## src/rtl/mem_read_arbiter.sv

```systemverilog
// mem_read_arbiter: round-robin sharing of one AXI4-Lite read port among N masters with response timeout
module mem_read_arbiter #(
    parameter int N       = 2,
    parameter int AW      = 32,
    parameter int DW      = 32,
    parameter int TIMEOUT = 256
) (
    input  logic            clk,
    input  logic            rst,
    input  logic [N*AW-1:0] m_araddr,
    input  logic [N-1:0]    m_arvalid,
    output logic [N-1:0]    m_arready,
    output logic [DW-1:0]   m_rdata,
    output logic [1:0]      m_rresp,
    output logic [N-1:0]    m_rvalid,
    input  logic [N-1:0]    m_rready,
    output logic [AW-1:0]   s_araddr,
    output logic            s_arvalid,
    input  logic            s_arready,
    input  logic [DW-1:0]   s_rdata,
    input  logic [1:0]      s_rresp,
    input  logic            s_rvalid,
    output logic            s_rready,
    output logic            timeout_flag
);
    localparam int GW = N > 1 ? $clog2(N) : 1;
    localparam int TW = TIMEOUT > 0 ? $clog2(TIMEOUT + 1) : 1;
    typedef enum logic [1:0] {IDLE, ADDR, DATA, ERR} state_t;
    state_t          state_q;
    logic [GW-1:0]   grant_q, last_q, arb_idx;
    logic [TW-1:0]   timer_q;
    logic            flag_q;
    assign timeout_flag = flag_q;
    // pick the first requester searching upward from the master after the last winner
    always_comb begin
        arb_idx = last_q;
        for (int i = N; i >= 1; i--)
            if (m_arvalid[(int'(last_q) + i) % N]) arb_idx = GW'((int'(last_q) + i) % N);
    end
    // transaction FSM: arbitrate, forward address, wait for data or time out
    always_ff @(posedge clk or posedge rst) begin
        if (rst) begin
            state_q <= IDLE;
            grant_q <= '0;
            last_q  <= GW'(N - 1);
            timer_q <= '0;
            flag_q  <= 1'b0;
        end else begin
            case (state_q)
                IDLE: if (|m_arvalid) begin
                    grant_q <= arb_idx;
                    state_q <= ADDR;
                end
                ADDR: if (m_arvalid[grant_q] && s_arready) begin
                    state_q <= DATA;
                    timer_q <= '0;
                end else if (!m_arvalid[grant_q]) state_q <= IDLE;
                DATA: if (s_rvalid && m_rready[grant_q]) begin
                    state_q <= IDLE;
                    last_q  <= grant_q;
                end else if (TIMEOUT != 0 && timer_q == TW'(TIMEOUT - 1)) begin
                    state_q <= ERR;
                    flag_q  <= 1'b1;
                end else if (timer_q != '1) timer_q <= timer_q + 1'b1;
                ERR: if (m_rready[grant_q]) begin
                    state_q <= IDLE;
                    last_q  <= grant_q;
                end
                default: state_q <= IDLE;
            endcase
        end
    end
    // route channels between the granted master and the slave; everyone else sees idle handshakes
    always_comb begin
        m_arready = '0;
        m_rvalid  = '0;
        m_rdata   = '0;
        m_rresp   = '0;
        s_araddr  = '0;
        s_arvalid = 1'b0;
        s_rready  = 1'b0;
        case (state_q)
            ADDR: begin
                s_araddr           = m_araddr[grant_q*AW +: AW];
                s_arvalid          = m_arvalid[grant_q];
                m_arready[grant_q] = s_arready;
            end
            DATA: begin
                s_rready          = m_rready[grant_q];
                m_rvalid[grant_q] = s_rvalid;
                m_rdata           = s_rdata;
                m_rresp           = s_rresp;
            end
            ERR: begin
                m_rvalid[grant_q] = 1'b1;
                m_rresp           = 2'b11;
            end
            default: ;
        endcase
    end
endmodule

```

## config.mk

```make
export PLATFORM = asap7
export DESIGN_NAME = mem_read_arbiter
export DESIGN_NICKNAME = d
export VERILOG_FILES = /design/src/rtl/mem_read_arbiter.sv
export SDC_FILE = /design/constraint.sdc
export NUM_CORES = 1
export LEC_CHECK = 0
export BUFFER_PORTS_ARGS = -buffer_cell BUFx2_ASAP7_75t_R
export CAP_MARGIN = 20
export CORE_ASPECT_RATIO = 1.5
export CORE_MARGIN = 1.2
export CORE_UTILIZATION = 41
export CORNER = BC
export CTS_CLUSTER_SIZE = 30
export DETAILED_ROUTE_END_ITERATION = 8
export GPL_TIMING_DRIVEN = 0
export PLACE_DENSITY = 0.83
export SETUP_SLACK_MARGIN = 10.0
export SLEW_MARGIN = 0
export SYNTH_ARGS = -nofsm -noshare
export SYNTH_HDL_FRONTEND = slang
export SYNTH_SLANG_ARGS = --single-unit
```

## constraint.sdc

```tcl
# times in ps, capacitances in fF
create_clock -name clk -period 202 [get_ports clk]
set_input_delay 30.3 -clock clk [delete_from_list [all_inputs] [get_ports clk]]
set_output_delay 30.3 -clock clk [all_outputs]
set_load 5 [all_outputs]
```

; Yosys cells after proc, flatten, opt, wreduce, memory -nomap -nowiden
; Index checks and enable logic that the tools add are counted.
[word_totals]
reg_bits = 14
input_bits = 106
word_cells = 80
[op_classes]
add_sub_neg = 3
order_cmp = 4
eq_ne = 14
shift = 1
mux = 36
bitwise_logic = 5
reduce_logical = 12
[op_table]
columns = op, count
row1 = 2-to-1 mux 32 bit, 2
row2 = variable part select 64 x 7 -> 32 bit, 1
row3 = 2-to-1 mux 9 bit, 4
row4 = one-hot mux 9 bit (2 select lines), 1
row5 = 2-to-1 mux 1 bit, 17
row6 = 2-to-1 mux 2 bit, 7
row7 = "!= test 2 bit, second input constant", 7
row8 = "adder 9 x 1 -> 9 bit, second input constant", 1
row9 = "equality test 9 x 8 -> 1 bit, second input constant", 1
row10 = "!= test 9 bit, second input constant", 1
row11 = one-hot mux 2 bit (2 select lines), 2
row12 = one-hot mux 2 bit (4 select lines), 1
row13 = "< comparator 2 x 3 -> 1 bit, second input constant", 2
row14 = "!= test 3 bit, second input constant", 2
row15 = AND reduction 3 bit, 2
row16 = AND reduction 5 bit, 1
row17 = bitwise AND 2 bit, 2
row18 = "equality test 2 bit, second input constant", 2
row19 = AND reduction 4 bit, 1
row20 = nonzero test 2 bit, 2
row21 = logical AND 1 bit, 3
row22 = "adder 1 bit, second input constant", 2
row23 = "bitwise AND 1 bit, first input constant", 2
row24 = "equality test 2 x 1 -> 1 bit, second input constant", 1
row25 = other kinds (8), 8

; Logic depth before layout (Yosys ltp)
; Gate-level depths: netlist of the first run.
[logic_depth]
depth_word = 7
mapped_depth = 6
depth_no_buf = 5

; Least setup slack after synthesis of the first run
; Ideal clock, no wire load.
[synth_path]
path_kind = reg2out
startpoint = register state_q[1]
endpoint = output m_rdata[10]
arrival_time_ps = 150.3
required_ps = 171.7
setup_slack_ps = 21.4
stages_incl_launch_ff = 5
n_path_buf = 2
path_cell_list = DFFASRHQNx1 > INVx1 > BUFx2 > BUFx2 > AND3x1
[synth_between]
elab_chain_len = 2
[synth_rtl]
columns = element, line_no
row1 = from (decl), 29  ; state_t state_q;
row2 = from (signal assigned), 43  ; state_q <= IDLE;
row3 = from (signal assigned), 52  ; state_q <= ADDR;
row4 = from (signal assigned), 55  ; state_q <= DATA;
row5 = equality test 2 bit, 82  ; case (state_q)
row6 = 2-to-1 mux 32 bit, 82
row7 = to (decl), 13  ; output logic [DW-1:0] m_rdata,
; Every way passes these cells.

; Worst setup path after layout of the first run
[layout_path]
startpoint = register grant_q
endpoint = output s_araddr[11]
[layout_between]
elab_chain_len = 2
[layout_rtl]
columns = element, line_no
row1 = from (decl), 30  ; logic [GW-1:0] grant_q, last_q, arb_idx;
row2 = from (signal assigned), 51  ; grant_q <= arb_idx;
row3 = variable part select 64 x 7 -> 32 bit, 84  ; s_araddr = m_araddr[grant_q*AW +: AW];
row4 = 2-to-1 mux 32 bit, 82
row5 = to (decl), 17  ; output logic [AW-1:0] s_araddr,
; Every way passes these cells.

==> impl_results.md, run 1 <==
- RSZ-0062 raised after global routing: true
- Number of vias per cell: between 6 and 7
- Final-report hold violation count: 0
- HPWL Detailed: a little over 800 um
- Gr usage total: 0.102
- Most common cell after layout, fill and taps aside: BUFx2
- Yosys top cell by area: AND2x2
- Ant. Diodes: 0
- Synth top area share: 0.237
- Mapped Area: ~27 um2
- Most used cell, CP: BUFx6f
- Tcrit/Tclk final: 1.05
- Kind of critical path: reg2out
- Min cycle time layout: between 200 and 250 ps
- Relative slew margins: 0.718
- Post-synthesis register bit count: 14
- Leakage: 36.8 nW
- TritonCTS clock tree: built
- Filler cells: roughly 240
- Final net count: around 580
- Die W: between 8 and 9 um
- Overflow after GRT: 0
- Skew-Pair Late Insertion Delay: ~31 ps
- Buffers added on ports: 178
- Layout area overhead: 92.7%
- Routed WL: ~1.1 mm
- CTS root buffer: BUFx2
- Worst Tran Pin Value: 90.2 ps
- Commonest cells after routing, fill and taps aside: BUFx2, BUFx3, AND2x2
- Worst path arrival time: about 180 ps
- Ys async rst share: 1.00
- DRC viols: 0
- Synth cell types: 27
- Drt first pass iters: 3
- Most used DFF post-synth: DFFASRHQNx1
- PwrDens: around 44000 mW/mm2
- Core Region: approximately 61 um2
- Crit-path slowest cell: DFFASRHQNx1
- Syn_area_per_cell: between 0.1 and 0.15 um2
- First-pass GRT wire length: approximately 1.5 mm
- Row count: 35
- Die area: approximately 110 um2
- Yosys synthesis warning count: 1
- CTS Hold Buffers Added: 0
- Starting density of the core: 0.434
- Crit path max fanout: 8
- Pins over their slew limit: 0
- I/O pin cnt: 179
- Antenna viol nets, final: 0
- Worst Skew: slightly above 2 ps
- CTS buffer count: 3
- Largest net degree at the start of global routing: 15
- Critical path cell sequence: BUFx6f -> BUFx6f -> AND2x2 -> AO21x1 -> AND2x2 -> BUFx6f
- WP data required: ~170 ps
- Setup-violating endpoint count in the final report: 58
- Ratio of cells with drive above 1 in the final layout: 0.676
- Die extent in y: around 12 um
- Worst hold path class: in2reg
- VDD IR max: approximately 8.3 mV
- FMAX: between 4 and 5 GHz
- Sink Count: 14
- Total power: around 2.2 mW
- H-tree levels: 1
- 1st-iter DRT viols: 40
- Wire per inst: ~2.1 um
- Vias in the first global route: ~3.1k
- Reg area: ~5.3 um2
- Max incr delay on CP: about 47 ps
- Area of the multi-input gates: between 15 and 20 um2
- Worst-path clk slew: between 15 and 20 ps
- Failing checks: setup timing
- Register area share after synthesis: 0.200
- Setup ws final: -9.51 ps
- Top cells by area, synth: AND2x2, DFFASRHQNx1, AND3x1
- Vias: ~3.4k
- Setup crit end kind: output port
- Routability congestion estimate: around 0.58
- Cells after Synth: 250
- CTS max path bufs: 2
- Final core occ: 0.836
- Startpoint types: register
- Outcome: complete, but fails checks
- MaxCap Viol Count: 0
==> area by class of cell <==
| type | count | share of cell area |
|---|---|---|
| Multi-Input combinational cell | 199 | 0.387 |
| Timing Repair Buffer | 206 | 0.371 |
| Sequential cell | 14 | 0.104 |
| Buffer | 19 | 0.0627 |
| Tap cell | 70 | 0.0399 |
| Inverter | 16 | 0.0157 |
| Tie cell | 14 | 0.0120 |
| Clock buffer | 4 | 0.00769 |
==> state kept, by name (all words and copies together) (netlist names) <==
| name | flops |
|---|---|
| grant_q | 1 |
| last_q | 1 |
| state_q | 2 |
| timeout_flag | 1 |
| timer_q | 9 |
==> cell families (layout without fill, tap and decap cells) <==
kind of cell           Yosys count  count (layout)  synth area share
other                            1              14           0.00165
buffers and inverters           36             245            0.0878
AO/OA/AOI/OAI                   64              64             0.243
AND/OR/NAND/NOR                135             135             0.468
flip-flops                      14              14             0.200
==> cells in the mapped netlist, types with 2 or more instances <==
cell and instances:
AOI21x1 5, AO21x1 38, NOR2x1 2, AO32x1 4
OR3x1 5, AO21x2 3, NAND3x1 2, BUFx3 2
OR4x1 3, AND2x2 72, OAI22x1 2, OA21x2 7
NAND2x1 7, INVx1 15, DFFASRHQNx1 14, AND3x1 40
OAI21x1 3, BUFx2 17
==> what timing repair did <==
item                                    CTS  global route
endpoints found under the setup margin   72            80
setup buffers                             9            11
pin swaps                                 7            15
resized for setup                       134            91
cloned                                    3             5
==> routing by layer <==
metal,vias to the layer above,track usage,routed length (um)
M7,-,0,0
M6,0,0,0
M5,0,0.0594,106
M4,105,0.0416,138
M3,300,0.209,559
M2,1683,0.188,338
M1,1274,-,-
==> worst max-delay path, delay by kind of cell, from the launching register on <==
kind	cells	cell delay, ps
buffers and inverters	3	54
flip-flops	1	47
AO/OA/AOI/OAI	1	15
AND/OR/NAND/NOR	2	30
==> stage by stage <==
stage | setup slack, ps | hold slack, ps | area (um2) | std cells | setup TNS (ps)
after floorplan | 21.4 | 30.4 | 27.1 | 263 | 0
after global placement | -2.00 | 38.6 | 42.2 | 511 | -51.5
after global routing | -14.9 | 11.2 | 51.2 | 542 | -576
final | -9.51 | 11.3 | 51.2 | 542 | -265
after CTS | -10.9 | 10.2 | 46.5 | 526 | -277
after detailed placement | -3.04 | 38.9 | 42.2 | 511 | -80.5
==> path summary, 6_finish.rpt <==
check | slack, ps | startpoint | end | cells past startpoint
worst min register to register | 39 | timeout_flag | timeout_flag | 1
min in group asynchronous | 15 | rst | timer_q[0] | 2
max in group asynchronous | 146 | rst | last_q | 2
worst min-delay path | 11 | m_arvalid[1] | grant_q | 3
worst max register to register | 4 | grant_q | state_q[0] | 7
worst max-delay path | -10 | grant_q | s_araddr[11] | 6
==> power by group <==
group          leakage, nW  internal (mW)  total (mW)  switching, mW
clock network        0.283         0.0422      0.0767         0.0345
logic                 35.0           1.08        1.99          0.917
registers             1.53          0.135       0.165         0.0300
total                 36.8           1.25        2.24          0.982
Note: power is estimated with default switching activity, not from simulation.
==> inputs of run 2 (changes only) <==
Settings changed: CORE_UTILIZATION 41 to 40, PLACE_DENSITY 0.83 to 0.81.
==> run 2 against run 1 <==
The run still ends with setup timing unresolved. Clock power increased by 0.7%. Cell count rose by 2.0%. Routed wire length fell by 1.9%. Sequential power about the same. Global-route usage up 0.35 points. Sequential cell count stayed put. Utilization shrank 2.0 points. Count of clock-buffer cells in the layout stayed put. Critical path depth unchanged. Worst setup slack worse by 0.27 ps. Combinational power is 5% higher. Critical path type unchanged. Largest cell class unchanged. Largest power group unchanged. Highest routed layer unchanged.
==> impl_results.md, run 2 (synthesis results as in run 1) <==
- Clock power frac: 0.033
- Setup crit end kind: output port
- Min cycle time layout: ~210 ps
- MaxCap Viol Count: 0
- Pins over their slew limit: 0
- FMAX: 4.72 GHz
- I/O pin cnt: roughly 180
- Core Region: 64.0 um2
- Row count: 36
- Drt first pass iters: 4
- Vias: 3326
- Reg power frac: 0.072
- Gr usage total: 0.105
- Die W: ~9.1 um
- WP data required: approximately 170 ps
- Setup ws final: -9.79 ps
- Reg2Reg Depth: 7
- Setup_tns: -218 ps
- Relative slew margins: 0.717
- Internal power: ~1.3 mW
- First-pass GRT wire length: roughly 1.5 mm
- Critical R2R Launch: grant_q
- Final core occ: 0.816
- Worst hold path class: in2reg
- Hold Path Stages: 3
- H-tree levels: 1
- Worst-path clk slew: around 19 ps
- Largest register by flop count: timer_q
- Largest regs: timer_q x9, state_q x2
- Crit path max fanout: 10
- Most common cell after layout, fill and taps aside: BUFx2
- Min Hold Slack: around 11 ps
- Setup WS pre-CTS: -1.72 ps
- Wire per inst: around 2 um
- Commonest cells after routing, fill and taps aside: BUFx2, AND2x2, BUFx3
- Ratio of cells with drive above 1 in the final layout: 0.688
- Worst Tran Pin Value: between 90 and 100 ps
- Leakage: ~38 nW
- Placed standard-cell area: roughly 42 um2
- DRC viols: 0
- Comb power frac: 0.895
- Tcrit/Tclk final: 1.05
- RSZ-0062 raised after global routing: true
- Final Cell Area: roughly 52 um2
- CTS buffer count: 3
- Final net count: 588
- PwrDens: 44400 mW/mm2
- Antenna viol nets, final: 0
- Kind of critical path: reg2out
- CTS max path bufs: 2
- Total power: 2.32 mW
- Worst Skew: approximately 1.9 ps
- Buffers added on ports: around 180
- Largest net degree at the start of global routing: 15
- Overflow after GRT: 0
- Die area: about 110 um2
- Die extent in y: roughly 12 um
- TritonCTS clock tree: built
- HPWL Detailed: just over 800 um
- Startpoint types: register
- Placed cells: about 510
- Final-report hold violation count: 0
- Ant. Diodes: 0
- Vias in the first global route: just over 3k
- Worst path arrival time: ~180 ps
- Number of vias per cell: around 6
- CTS root buffer: BUFx2
- Sink Count: 14
- Max reg flops: 9
- Setup-violating endpoint count in the final report: 33
- Origin of the worst setup path: grant_q
- VDD IR max: 8.31 mV
- Starting density of the core: 0.415
- Net switching fraction of the power: 0.431
- Routability congestion estimate: a little under 0.6
- Skew-Pair Late Insertion Delay: 31 ps
- 1st-iter DRT viols: 60
- HP Start: m_arvalid[1]
- Failing checks: setup timing
- Non-filler cells, final: 553
- Switch Pwr: 1.00 mW
- Layout area overhead: 96.7%
- Routed WL: around 1.1 mm
- Outcome: complete, but fails checks
-- run 2: cell count changes in the layout (fill, tap and decap cells not counted), moves of 2 or more --
| cell | previous run | this run |
|---|---|---|
| NAND2x2 | 0 | 3 |
| AND2x4 | 13 | 5 |
| BUFx6f | 50 | 52 |
| BUFx12f | 6 | 9 |
| NAND2x1 | 7 | 4 |
| AND2x2 | 59 | 67 |
| BUFx3 | 59 | 61 |
-- run 2: worst paths after layout --
check | end | slack [ps]
worst min-delay path | grant_q | 11
min in group asynchronous | timeout_flag | 15
worst max register to register | timer_q[6] | 7
max in group asynchronous | last_q | 146
worst max-delay path | s_araddr[15] | -10
worst min register to register | timeout_flag | 38
-- run 2: power groups by stage --
stage / combinational (mW) / clock (mW) / sequential, mW
4_1_cts: 1.82 / 0.0777 / 0.170
3_3_place_gp: 1.38 / 0 / 0.176
2_1_floorplan: 1.08 / 0 / 0.173
3_5_place_dp: 1.38 / 0 / 0.178
5_1_grt: 2.13 / 0.0812 / 0.170
6_report: 2.08 / 0.0772 / 0.167
-- run 2: worst max-delay path: stages, from the launching register on --
cell and delay (ps):
DFFASRHQNx1 47, BUFx6f 21, BUFx6f 17, AND2x2 15, AO21x1 16, AND2x2 16, BUFx6f 14
-- run 2: area by class of cell --
class	instances	area, um2
clock buffer	4	0.394
sequential	14	5.31
inverter	16	0.802
tie	14	0.612
fill	293	11.8
tap	72	2.10
multi-input combinational	199	19.4
timing repair buffer	215	20.2
buffer	19	3.44
-- run 2: routing by layer --
layer  part of all wire  track usage  wire [um]
M2                 0.29        0.202        327
M3                 0.48        0.219        536
M4                 0.14       0.0331        153
M5                0.092       0.0598        103
M6                    0            0          0
M7                    0            0          0
-- run 2: repair_timing --
action | CTS | global route
gates resized for setup | 180 | 47
setup endpoints to repair | 72 | 79
pin swaps | 26 | 25
setup buffers | 15 | 13
gates cloned | 1 | 8
hold buffers | 0 | 0
